### config.mk
export PLATFORM = ihp-sg13g2
export DESIGN_NAME = voice_allocator
export DESIGN_NICKNAME = d
export VERILOG_FILES = /design/src/rtl/voice_allocator_pkg.sv /design/src/rtl/voice_select.sv /design/src/rtl/voice_allocator.sv
export SDC_FILE = /design/constraint.sdc
export NUM_CORES = 1
export LEC_CHECK = 0
export BUFFER_PORTS_ARGS = -buffer_cell sg13g2_buf_2
export CORE_ASPECT_RATIO = 1.4
export CORE_MARGIN = 35
export CORE_UTILIZATION = 25
export CTS_BUF_LIST = sg13g2_buf_4 sg13g2_buf_8
export DETAILED_ROUTE_END_ITERATION = 6
export GPL_ROUTABILITY_DRIVEN = 0
export SETUP_SLACK_MARGIN = 0.05
export SLEW_MARGIN = 15
export SYNTH_ARGS = -nofsm -noshare
export SYNTH_HDL_FRONTEND = slang
export SYNTH_SLANG_ARGS = --single-unit
### constraint.sdc
create_clock -name clock_50_000_000 -period 5.1 [get_ports clock_50_000_000]
set_input_delay 0.765 -clock clock_50_000_000 [delete_from_list [all_inputs] [get_ports clock_50_000_000]]
set_output_delay 0.765 -clock clock_50_000_000 [all_outputs]
set_load 0.02 [all_outputs]
### src/rtl/voice_allocator_pkg.sv
// Shared configuration defaults and per-voice state type for the voice allocator.
package voice_allocator_pkg;

    localparam int DEFAULT_NUM_VOICES = 8;
    localparam int DEFAULT_NOTE_WIDTH = 7;
    localparam int DEFAULT_VEL_WIDTH  = 7;

    // Lifecycle of one voice: assigned by note on, released by note off,
    // returned to the pool when its envelope finishes.
    typedef enum logic [1:0] {
        IDLE      = 2'd0,
        HELD      = 2'd1,
        RELEASING = 2'd2
    } voice_state_t;

endpackage

### src/rtl/voice_select.sv
// Combinational voice search: note match, first free voice and steal candidate.
module voice_select
    import voice_allocator_pkg::*;
#(
    parameter int NUM_VOICES = DEFAULT_NUM_VOICES,
    parameter int NOTE_WIDTH = DEFAULT_NOTE_WIDTH,
    parameter int AGE_WIDTH  = $clog2(NUM_VOICES) + 1
) (
    input  voice_state_t            state [NUM_VOICES],
    input  logic [NOTE_WIDTH-1:0]   note  [NUM_VOICES],
    input  logic [AGE_WIDTH-1:0]    age   [NUM_VOICES],
    input  logic [NOTE_WIDTH-1:0]   midi_note,
    output logic [NUM_VOICES-1:0]   match,
    output logic [NUM_VOICES-1:0]   free,
    output logic [NUM_VOICES-1:0]   steal
);

    logic                  found_match;
    logic                  found_free;
    logic                  found_rel;
    logic                  found_held;
    logic [AGE_WIDTH-1:0]  rel_age;
    logic [AGE_WIDTH-1:0]  held_age;
    logic [NUM_VOICES-1:0] rel_pick;
    logic [NUM_VOICES-1:0] held_pick;

    // Lowest-index one-hot picks; strict '>' on age keeps the lowest index on ties.
    always_comb begin
        match       = '0;
        free        = '0;
        steal       = '0;
        found_match = 1'b0;
        found_free  = 1'b0;
        found_rel   = 1'b0;
        found_held  = 1'b0;
        rel_age     = '0;
        held_age    = '0;
        rel_pick    = '0;
        held_pick   = '0;
        for (int unsigned i = 0; i < NUM_VOICES; i++) begin
            if (!found_match && state[i] != IDLE && note[i] == midi_note) begin
                match[i]    = 1'b1;
                found_match = 1'b1;
            end
            if (!found_free && state[i] == IDLE) begin
                free[i]    = 1'b1;
                found_free = 1'b1;
            end
            if (state[i] == RELEASING && (!found_rel || age[i] > rel_age)) begin
                rel_pick    = '0;
                rel_pick[i] = 1'b1;
                rel_age     = age[i];
                found_rel   = 1'b1;
            end
            if (state[i] == HELD && (!found_held || age[i] > held_age)) begin
                held_pick    = '0;
                held_pick[i] = 1'b1;
                held_age     = age[i];
                found_held   = 1'b1;
            end
        end
        steal = found_rel ? rel_pick : held_pick;
    end

endmodule

### src/rtl/voice_allocator.sv
// Polyphonic voice manager: maps MIDI note events onto envelope voices,
// stealing the oldest voice when the pool is exhausted.
module voice_allocator
    import voice_allocator_pkg::*;
#(
    parameter int NUM_VOICES = DEFAULT_NUM_VOICES,
    parameter int NOTE_WIDTH = DEFAULT_NOTE_WIDTH,
    parameter int VEL_WIDTH  = DEFAULT_VEL_WIDTH,
    parameter int AGE_WIDTH  = $clog2(NUM_VOICES) + 1
) (
    input  logic                             clock_50_000_000,
    input  logic                             reset_l,
    input  logic                             midi_valid,
    input  logic                             midi_note_on,
    input  logic [NOTE_WIDTH-1:0]            midi_note,
    input  logic [VEL_WIDTH-1:0]             midi_velocity,
    output logic                             midi_ready,
    input  logic [NUM_VOICES-1:0]            voice_envelope_end,
    output logic [NUM_VOICES-1:0]            voice_note_on,
    output logic [NUM_VOICES-1:0]            voice_note_off,
    output logic [NUM_VOICES*NOTE_WIDTH-1:0] voice_note,
    output logic [NUM_VOICES*VEL_WIDTH-1:0]  voice_velocity,
    output logic [NUM_VOICES-1:0]            voice_active
);

    voice_state_t          state  [NUM_VOICES];
    logic [NOTE_WIDTH-1:0] note_q [NUM_VOICES];
    logic [VEL_WIDTH-1:0]  vel_q  [NUM_VOICES];
    logic [AGE_WIDTH-1:0]  age    [NUM_VOICES];

    logic [NUM_VOICES-1:0] match;
    logic [NUM_VOICES-1:0] free;
    logic [NUM_VOICES-1:0] steal;
    logic [NUM_VOICES-1:0] chosen;
    logic [NUM_VOICES-1:0] release_hit;
    logic [NUM_VOICES-1:0] end_hit;
    logic                  accept;
    logic                  note_on_evt;
    logic                  note_off_evt;

    // Zero-velocity note on is a note off.
    assign accept       = midi_valid && midi_ready;
    assign note_on_evt  = accept && midi_note_on && (midi_velocity != '0);
    assign note_off_evt = accept && !note_on_evt;

    voice_select #(
        .NUM_VOICES (NUM_VOICES),
        .NOTE_WIDTH (NOTE_WIDTH),
        .AGE_WIDTH  (AGE_WIDTH)
    ) u_select (
        .state     (state),
        .note      (note_q),
        .age       (age),
        .midi_note (midi_note),
        .match     (match),
        .free      (free),
        .steal     (steal)
    );

    // Pick the note-on target by priority and flag per-voice release / end hits.
    always_comb begin
        chosen      = '0;
        release_hit = '0;
        end_hit     = '0;
        if (match != '0) begin
            chosen = match;
        end else if (free != '0) begin
            chosen = free;
        end else begin
            chosen = steal;
        end
        for (int unsigned i = 0; i < NUM_VOICES; i++) begin
            release_hit[i] = (state[i] == HELD) && (note_q[i] == midi_note);
            end_hit[i]     = voice_envelope_end[i] && (state[i] == RELEASING);
        end
    end

    // Ready handshake and one-cycle envelope pulses.
    always_ff @(posedge clock_50_000_000 or negedge reset_l) begin
        if (!reset_l) begin
            midi_ready     <= 1'b0;
            voice_note_on  <= '0;
            voice_note_off <= '0;
        end else begin
            midi_ready     <= 1'b1;
            voice_note_on  <= note_on_evt ? chosen : '0;
            voice_note_off <= note_off_evt ? release_hit : '0;
        end
    end

    // Per-voice state, assignment and age; note on takes precedence over envelope end.
    always_ff @(posedge clock_50_000_000 or negedge reset_l) begin
        if (!reset_l) begin
            for (int unsigned i = 0; i < NUM_VOICES; i++) begin
                state[i]  <= IDLE;
                note_q[i] <= '0;
                vel_q[i]  <= '0;
                age[i]    <= '0;
            end
        end else begin
            for (int unsigned i = 0; i < NUM_VOICES; i++) begin
                if (note_on_evt && chosen[i]) begin
                    state[i]  <= HELD;
                    note_q[i] <= midi_note;
                    vel_q[i]  <= midi_velocity;
                    age[i]    <= '0;
                end else if (end_hit[i]) begin
                    state[i] <= IDLE;
                    age[i]   <= '0;
                end else begin
                    if (note_on_evt && state[i] != IDLE && age[i] != '1) begin
                        age[i] <= age[i] + 1'b1;
                    end
                    if (note_off_evt && release_hit[i]) begin
                        state[i] <= RELEASING;
                    end
                end
            end
        end
    end

    genvar g;
    generate
        for (g = 0; g < NUM_VOICES; g++) begin : g_out
            assign voice_note[g*NOTE_WIDTH +: NOTE_WIDTH]  = note_q[g];
            assign voice_velocity[g*VEL_WIDTH +: VEL_WIDTH] = vel_q[g];
            assign voice_active[g]                          = (state[g] != IDLE);
        end
    endgenerate

endmodule

Word-level counts from Yosys, hierarchy flattened
Index checks and enable logic that the tools add are counted.
{"block": "classes", "n_eq_ne": 32, "n_lt_le_gt_ge": 14, "n_addsub": 8, "n_mux": 126, "reduce_logical": 166}
{"operator": "$mux W4", "n": 40}
{"operator": "$logic_and A1 B1 Y1", "n": 88}
{"operator": "$eq A7 B7 Y1", "n": 8}
{"operator": "$gt A4 B4 Y1", "n": 14}
{"operator": "$mux W8", "n": 7}
{"operator": "$mux W2", "n": 26}
{"operator": "$reduce_bool A3 Y1", "n": 16}
{"operator": "$mux W1", "n": 45}
{"operator": "$add A4 B1 Y4 const B", "n": 8}
{"operator": "$ne A4 B4 Y1 const B", "n": 8}
{"operator": "$logic_not A1 Y1", "n": 29}
{"operator": "$eq A2 B1 Y1 const B", "n": 8}
{"operator": "$eq A2 B2 Y1 const B", "n": 8}
{"operator": "$logic_not A2 Y1", "n": 8}
{"operator": "$reduce_bool A2 Y1", "n": 8}
{"operator": "$reduce_bool A8 Y1", "n": 2}
{"operator": "$logic_or A1 B1 Y1", "n": 14}
{"operator": "$mux W7", "n": 2}
{"operator": "$mux W6", "n": 2}
{"operator": "$mux W5", "n": 2}
{"operator": "$reduce_bool A7 Y1", "n": 1}
{"operator": "$mux W3", "n": 2}
{"block": "totals", "output_inout_bits": 137, "word_cells": 381, "ff_bits": 177, "in_bits": 26}

Logic depth before layout (Yosys ltp)
Gate-level depths: netlist of the first run.
{"block": "logic_depth", "depth_word": 35, "mapped_depth": 35, "depth_no_buf": 21}

Hierarchy
Synthesis of the first run repeated with hierarchy kept, for this count alone.
{"block": "unflattened", "cells_unflattened": 1338, "area_unflattened_um2": 21911.8}
{"mod": "voice_allocator", "seq_area_each_um2": 8671.0, "instances": 1, "cells_per_inst": 673, "area_each_um2": 15106.7}
{"mod": "voice_select", "seq_area_each_um2": 0.0, "instances": 1, "cells_per_inst": 665, "area_each_um2": 6805.1}

Worst setup path before layout of the first run
OpenSTA, ideal clock, no wires.
{"block": "synth_timing", "path_type": "register -> register", "start": "register age[31] (netlist bit)", "end": "register age[21] (netlist bit)", "slack_ps": 1054, "arrival_time_ps": 3926, "n_path_buf": 13, "required_ps": 4980, "synth_period_minus_slack_ps": 4046, "setup_ps": 120, "stages_incl_launch_ff": 35, "path_cell_list": "dfrbpq_1 > buf_16 > nand2b_2 > buf_8 > and3_1 > buf_4 > a221oi_1 > buf_4 > a221oi_1 > buf_4 > a221oi_1 > nand3_1 > buf_4 > a21o_1 > buf_4 > a21oi_2 > nand2_2 > buf_8 > mux2_1 > nor4_2 > a221oi_1 > a221oi_1 > buf_4 > nand2_1 > a22oi_1 > buf_2 > mux2_1 > a221oi_1 > buf_2 > nor3_2 > a221oi_1 > buf_4 > and2_1 > buf_8 > nor2b_2"}
{"block": "synth_between", "elab_chain_len": 34, "elab_cells_between_ends": 99, "cone_classes": "order compare (14); mux (43); reduce/logical (42)"}
{"element": "start, declared", "line_no": "voice_allocator.sv:29", "text": "logic [AGE_WIDTH-1:0] age [NUM_VOICES];"}
{"element": "start signal, assigned by index", "line_no": "voice_allocator.sv:112", "text": "age[i] <= age[i] + 1'b1;"}
{"element": "$mux W4, on equally long branches", "line_no": "voice_select.sv:55, voice_select.sv:49"}
{"element": "$gt A4 B4 Y1, on equally long branches", "line_no": "voice_select.sv:55, voice_select.sv:49"}
{"element": "$logic_or A1 B1 Y1, on equally long branches", "line_no": "voice_select.sv:55, voice_select.sv:49"}
{"element": "$logic_and A1 B1 Y1, on equally long branches", "line_no": "voice_select.sv:55, voice_select.sv:49"}
{"element": "$mux W4 (tied with other cells)", "line_no": "voice_select.sv:55", "text": "if (state[i] == HELD && (!found_held || age[i] > held_age)) begin"}
{"element": "$gt A4 B4 Y1 (tied with other cells)", "line_no": "voice_select.sv:55"}
{"element": "$logic_or A1 B1 Y1, on equally long branches", "line_no": "voice_select.sv:55, voice_select.sv:49"}
{"element": "$logic_and A1 B1 Y1, on equally long branches", "line_no": "voice_select.sv:55, voice_select.sv:49"}
{"element": "(+18 left out)"}
{"element": "$logic_or A1 B1 Y1, on equally long branches", "line_no": "voice_select.sv:55, voice_select.sv:49"}
{"element": "$logic_and A1 B1 Y1, on equally long branches", "line_no": "voice_select.sv:55, voice_select.sv:49"}
{"element": "$mux W8 (tied with other cells)", "line_no": "voice_select.sv:55"}
{"element": "$mux W8 *", "line_no": "voice_select.sv:62", "text": "steal = found_rel ? rel_pick : held_pick;"}
{"element": "$mux W8 *", "line_no": "voice_allocator.sv:67", "text": "end else if (free != '0) begin"}
{"element": "$mux W8 *", "line_no": "voice_allocator.sv:65", "text": "if (match != '0) begin"}
{"element": "$logic_and A1 B1 Y1 *", "line_no": "voice_allocator.sv:102", "text": "if (note_on_evt && chosen[i]) begin"}
{"element": "$reduce_bool A3 Y1 (no line) / $mux W4 (equally long branches)"}
Mark *: on every way between the ends. The rest lies on a longest branch, timed or not.
A chain may end at the register's enable or synchronous reset.

Final worst setup path of the first run
{"block": "layout_timing", "start": "register age[27] (netlist bit)", "end": "register age[30] (netlist bit)"}
{"block": "layout_between", "elab_chain_len": 33, "elab_cells_between_ends": 99, "cone_classes": "order compare (14); mux (43); reduce/logical (42)"}
{"element": "$gt A4 B4 Y1, on equally long branches", "line_no": "voice_select.sv:55, voice_select.sv:49"}
{"element": "$logic_or A1 B1 Y1, on equally long branches", "line_no": "voice_select.sv:55, voice_select.sv:49"}
{"element": "$logic_and A1 B1 Y1, on equally long branches", "line_no": "voice_select.sv:55, voice_select.sv:49"}
{"element": "$mux W4 (tied with other cells)", "line_no": "voice_select.sv:55"}
{"element": "$gt A4 B4 Y1 (tied with other cells)", "line_no": "voice_select.sv:55"}
{"element": "$logic_or A1 B1 Y1, on equally long branches", "line_no": "voice_select.sv:55, voice_select.sv:49"}
{"element": "$logic_and A1 B1 Y1, on equally long branches", "line_no": "voice_select.sv:55, voice_select.sv:49"}
{"element": "$mux W4 (tied with other cells)", "line_no": "voice_select.sv:55"}
{"element": "(+17 left out)"}
{"element": "$logic_or A1 B1 Y1, on equally long branches", "line_no": "voice_select.sv:55, voice_select.sv:49"}
{"element": "$logic_and A1 B1 Y1, on equally long branches", "line_no": "voice_select.sv:55, voice_select.sv:49"}
{"element": "$mux W8 (tied with other cells)", "line_no": "voice_select.sv:55"}
{"element": "$mux W8 *", "line_no": "voice_select.sv:62"}
{"element": "$mux W8 *", "line_no": "voice_allocator.sv:67"}
{"element": "$mux W8 *", "line_no": "voice_allocator.sv:65"}
{"element": "$logic_and A1 B1 Y1 *", "line_no": "voice_allocator.sv:102"}
{"element": "$reduce_bool A3 Y1 (no line) / $mux W4 (equally long branches)"}
Marks and branches as above.

==> qor.txt, run 1 <==
status - complete, but fails checks
failing checks - fanout limit
Layout area overhead - 12.0%
clock buffer depth - 3
grt ovf - 0
Clk Latency, worst-skew pair - 0.32 ns
Gate Count Post-Synth - 1,322
slowest CP cell - or4_1
Period minus WS final - 4.74 ns
DR iter-0 viols - 780
Setup Skew - 0.00934 ns
CTS Buf Count - 49
worst hold margin - 0.315 ns
Worst Hold Depth - 1
startpoint types - flip-flop
initial antenna violation count - 0
Util after Layout - 28.5%
Final Hold Fails - 0
Worst setup EP type - flip-flop
ant diodes - 0
TritonCTS clock tree - done
TAP cells - 0
Seq cells post-synth - 177
maxcap violations - 0
Cell Rows - 89
most common flop cell mapped by yosys - dfrbpq_1
die area - 0.130 sq mm
clk slew on worst S/H paths - 0.03 ns
syn_nets - 1,348
Synth top area share - 41.5%
worst reg2reg setup slack - 0.36 ns
RSZ-0062 raised after global routing - no
TNS Setup - 0 ns
data arrival time of the worst path - 4.91 ns
Die X - 314 um
max_slew headroom - 81.5%
Req. time, crit path - 5.27 ns
antenna-violating nets left - 0
first-pass GRT wire length - 82,600 um
nets@finish - 1,570
GRT Total Usage - 5.62%
Post-route DRC - 0
P_leak - 3790 nW
CP max FO - 8
cell area after layout - 0.0234 sq mm
Avg Cell Area, Syn - 15.8 sq um
via count - 10,919
max incr delay on CP - 0.29 ns
vias per cell - 7.01
Post-Syn Area - 0.0209 sq mm
R2R Path End - age[30]$_DFFE_PN0P_
most frequent cell after synthesis - dfrbpq_1
top post-synthesis cells by area - dfrbpq_1 41%, mux2_1 11%, a21oi_1 3.4%, nor2_1 3.4%, nand2_1 3.3%
synth cell count leaders - 177 x dfrbpq_1, 128 x mux2_1, 97 x nor2_1, 96 x nand2_1, 83 x buf_1
CP Launch Point - age[27]$_DFFE_PN0P_
worst vdd ir - 6480 uV
Fmax - 211 MHz
Area after DPL - 0.0220 sq mm
Netlist cell types - 38
CP top delay family - compound AO/OA/AOI/OAI gates
CP dominant cell by count - buf_2
Final setup viols - 0
Routed WL - 57,000 um
TritonRoute pass-1 iters - 5
post-synth top area cell - dfrbpq_1
I/O Pins - 163
Seq/Total Area, Yosys - 41.5%
period utilisation layout - 93.0%
R2R Path Start - age[27]$_DFFE_PN0P_
max-fanout violation count - 1
critical path depth in cells - 28
Critical Setup Path Class - flip-flop to flip-flop
cts hold-fix bufs - 0
PortBufs - 162
Pwr Total - 7.52 mW
H-tree level count - 5
die height - 412 um
CP endpoint - age[30]$_DFFE_PN0P_
CP bufs+invs - 7
P per Cell Area - 321 mW/mm^2
pin count of the biggest net entering global routing - 17
share of cells above drive strength 1 - 16.1%
Hold WC Path Type - flip-flop to flip-flop
Starting Density - 25.4%
r2r worst-path depth - 28
Slew Viols, Final - 0
Clock Sinks - 177
Final HPWL DP - 46,800 um
wire per inst - 36.6 um
clock root buffer - buf_8
vias in the first global route - 10,594
Ys Warns - 1
core area - 0.0822 sq mm
Least-Margin Pin Slew - 0.464 ns
report_power, final:
group,switching [mW],internal [mW]
Clock,0.422,0.712
Sequential,0.303,2.54
Combinational,2.06,1.48
Total,2.78,4.73
routing by layer:
metal / vias to the layer above / GRT usage [%] / share of wire [%] / wire, um
Metal1: 5210 / - / - / -
Metal2: 5170 / 13.1 / 46 / 26300
Metal3: 533 / 9.50 / 48 / 27300
Metal4: 6 / 0.230 / 5.9 / 3360
Metal5: - / 0 / 0.11 / 65
what timing repair did:
| item | in CTS | in global routing |
|---|---|---|
| resized for setup | 0 | 5 |
| setup endpoints to repair | 45 | 163 |
| pin swaps | 3 | 9 |
| setup buffers | 7 | 16 |
area by class of cell:
cell class,instances,area [sq um]
clock inverters,15,81.6
tie cells,1,7.26
multi-input cells,950,10600
fillers,5552,58800
clock buffers,49,1160
repair buffers,301,2550
flip-flops and latches,177,8670
inverters,64,348
registers in the layout, indices dropped and copies added, names as in the netlist:
register,count
voice_note_on,8
voice_note_off,8
age,32
voice_velocity,56
state,16
midi_ready,1
voice_note,56
worst min path at each step:
stage                                               from                        endpoint  slack, ns
final                     voice_velocity[16]$_DFFE_PN0P_  voice_velocity[16]$_DFFE_PN0P_       0.31
after global routing      voice_velocity[41]$_DFFE_PN0P_  voice_velocity[41]$_DFFE_PN0P_       0.33
after CTS                  voice_velocity[4]$_DFFE_PN0P_   voice_velocity[4]$_DFFE_PN0P_       0.32
after detailed placement  voice_velocity[23]$_DFFE_PN0P_  voice_velocity[23]$_DFFE_PN0P_       0.31
after global placement     voice_velocity[3]$_DFFE_PN0P_   voice_velocity[3]$_DFFE_PN0P_       0.31
after floorplan                     state[1]$_DFFE_PN0P_     voice_note_off[7]$_DFF_PN0_       0.30
placed cells by master, fill, tap and decap left out, types with 42 or more instances in the layout:
cell type    n
buf_2      182
dfrbpq_1   177
mux2_1     128
buf_1      115
nor2_1      97
nand2_1     96
inv_1       79
a21oi_1     78
o21ai_1     69
buf_8       50
a221oi_1    46
nor3_1      42
xnor2_1     42
metrics by stage:
step           std cells  setup WS, ns
6_report            1557         0.358
3_3_place_gp        1470       -0.0316
2_1_floorplan       1322          1.05
3_5_place_dp        1470        -0.179
4_1_cts             1541         0.175
5_1_grt             1557        0.0255
cell families (layout without fill, tap and decap cells):
kind of cell	after synthesis	count (layout)	synth area share [%]
simple gates	499	499	21.6
compound gates	252	252	12.9
buf+inv	194	429	7.95
flops	177	177	41.5
mux	128	128	11.1
xor+xnor	71	71	4.93
other cells	1	1	0.0347
Power figures use the tool's default switching activity.
==> inputs of run 2 (changes only) <==
==> constraint.sdc (replaced) <==
create_clock -name clock_50_000_000 -period 4 [get_ports clock_50_000_000]
set_input_delay 0.6 -clock clock_50_000_000 [delete_from_list [all_inputs] [get_ports clock_50_000_000]]
set_output_delay 0.6 -clock clock_50_000_000 [all_outputs]
set_load 0.02 [all_outputs]
==> run 2 against run 1 <==
Effect of this change:
- the run ends with fanout limit, setup timing unresolved
- non-clock buffer count rose by 193
- clock skew rose by 0.0097 ns
- cell area rose by 11%
- critical path depth fell by 1
- clock-buffer cell count did not move
- flip-flop and latch count did not move
- sequential power rose by 27%
==> qor.txt, run 2 (synthesis gave the netlist of run 1 again) <==
Layout Cells excl Fill - 1,750
Critical Setup Path Class - flip-flop to flip-flop
Final setup viols - 166
post-placement cell count - 1,596
most common cell after layout, fill and taps aside - buf_1
commonest non-fill, non-tap cells in the layout - 254 x buf_1, 194 x buf_2, 173 x dfrbpq_1
CP dominant cell by count - a221oi_1
GRT Total Usage - 5.86%
P_leak - 3670 nW
antenna-violating nets left - 0
initial antenna violation count - 0
Starting Density - 25.4%
P per Cell Area - 400 mW/mm^2
H-tree level count - 5
Req. time, crit path - 4.20 ns
ant diodes - 0
TritonCTS clock tree - done
max-fanout violation count - 1
clock buffer depth - 3
status - complete, but fails checks
cell area after layout - 0.0261 sq mm
max incr delay on CP - 0.31 ns
Period minus WS final - 4.25 ns
via count - 11,604
Clock Sinks - 177
Fmax - 235 MHz
worst setup margin - -0.253 ns
PortBufs - 162
wire per inst - 34.5 um
vias per cell - 6.63
I/O Pins - 163
Hold WC Path Type - flip-flop to flip-flop
Least-Margin Pin Slew - 0.445 ns
period utilisation layout - 106%
Util after Layout - 31.7%
Final HPWL DP - 48,800 um
Clk Latency, worst-skew pair - 0.33 ns
vias in the first global route - 11,271
cts hold-fix bufs - 0
TAP cells - 0
max_slew headroom - 82.2%
Die X - 314 um
worst hold margin - 0.315 ns
Routed WL - 60,400 um
slowest CP cell - or4_1
Pwr Total - 10.4 mW
data arrival time of the worst path - 4.46 ns
die height - 412 um
grt ovf - 0
clock root buffer - buf_8
DR iter-0 viols - 925
CTS Buf Count - 49
core area - 0.0822 sq mm
worst vdd ir - 10,500 uV
Layout area overhead - 24.7%
Worst setup EP type - flip-flop
Slew Viols, Final - 0
Setup Skew - 0.0191 ns
startpoint types - flip-flop
Area after DPL - 0.0232 sq mm
maxcap violations - 0
share of cells above drive strength 1 - 20.5%
Post-route DRC - 0
die area - 0.130 sq mm
RSZ-0062 raised after global routing - yes
nets@finish - 1,763
failing checks - fanout limit, setup timing
clk slew on worst S/H paths - 0.03 ns
first-pass GRT wire length - 86,600 um
CP max FO - 8
Final Hold Fails - 0
pin count of the biggest net entering global routing - 17
Cell Rows - 89
TritonRoute pass-1 iters - 5
-- run 2: power by group --
part	internal, mW	switching (mW)	total [mW]
Sequential	3.24	0.372	3.61
Clock	0.908	0.539	1.45
Combinational	2.45	2.91	5.36
-- run 2: per-stage QoR --
stage | setup slack [ns] | setup TNS, ns
2_1_floorplan | 0.0218 | 0
3_3_place_gp | -0.152 | -16.20
3_5_place_dp | -0.229 | -26.28
4_1_cts | -0.125 | -9.79
5_1_grt | -0.487 | -70.07
6_report | -0.253 | -31.06
-- run 2: path summary, 6_finish.rpt --
check	slack, ns	depth (start not counted)	start	endpoint
worst max-delay path	-0.25	27	age[31]$_DFFE_PN0P_	age[18]$_DFFE_PN0P_
worst min-delay path	0.31	1	voice_velocity[27]$_DFFE_PN0P_	voice_velocity[27]$_DFFE_PN0P_
worst max register to register	-0.25	27	age[31]$_DFFE_PN0P_	age[18]$_DFFE_PN0P_
worst min register to register	0.31	1	voice_velocity[27]$_DFFE_PN0P_	voice_velocity[27]$_DFFE_PN0P_
max in group asynchronous	2.54	5	reset_l	voice_note[15]$_DFFE_PN0P_
min in group asynchronous	0.55	1	reset_l	voice_velocity[29]$_DFFE_PN0P_
-- run 2: critical path, delay by kind of cell (launching register included) --
kind,cells,cell delay [ns]
buffers and inverters,6,0.72
multiplexers,1,0.21
flip-flops,1,0.19
AO/OA/AOI/OAI,10,1.53
AND/OR/NAND/NOR,10,1.48
-- run 2: final cells by class --
cell class	count	area (sq um)
fillers	5423	56100
multi-input cells	950	10800
flip-flops and latches	177	8680
repair buffers	494	4950
clock buffers	49	1160
inverters	64	368
clock inverters	15	81.6
tie cells	1	7.26
-- run 2: repair_timing --
action | in CTS | in global routing
setup buffers | 37 | 58
pin swaps | 42 | 64
gates resized for setup | 45 | 82
setup endpoints to repair | 167 | 168
cloned | 0 | 0
-- run 2: layer usage --
layer | track usage [%] | wire, um | vias to the layer above
Metal3 | 9.56 | 27300 | 557
Metal2 | 14.1 | 29400 | 5452
Metal4 | 0.210 | 3670 | 8
Metal1 | - | - | 5587
Metal5 | 0 | 35 | -
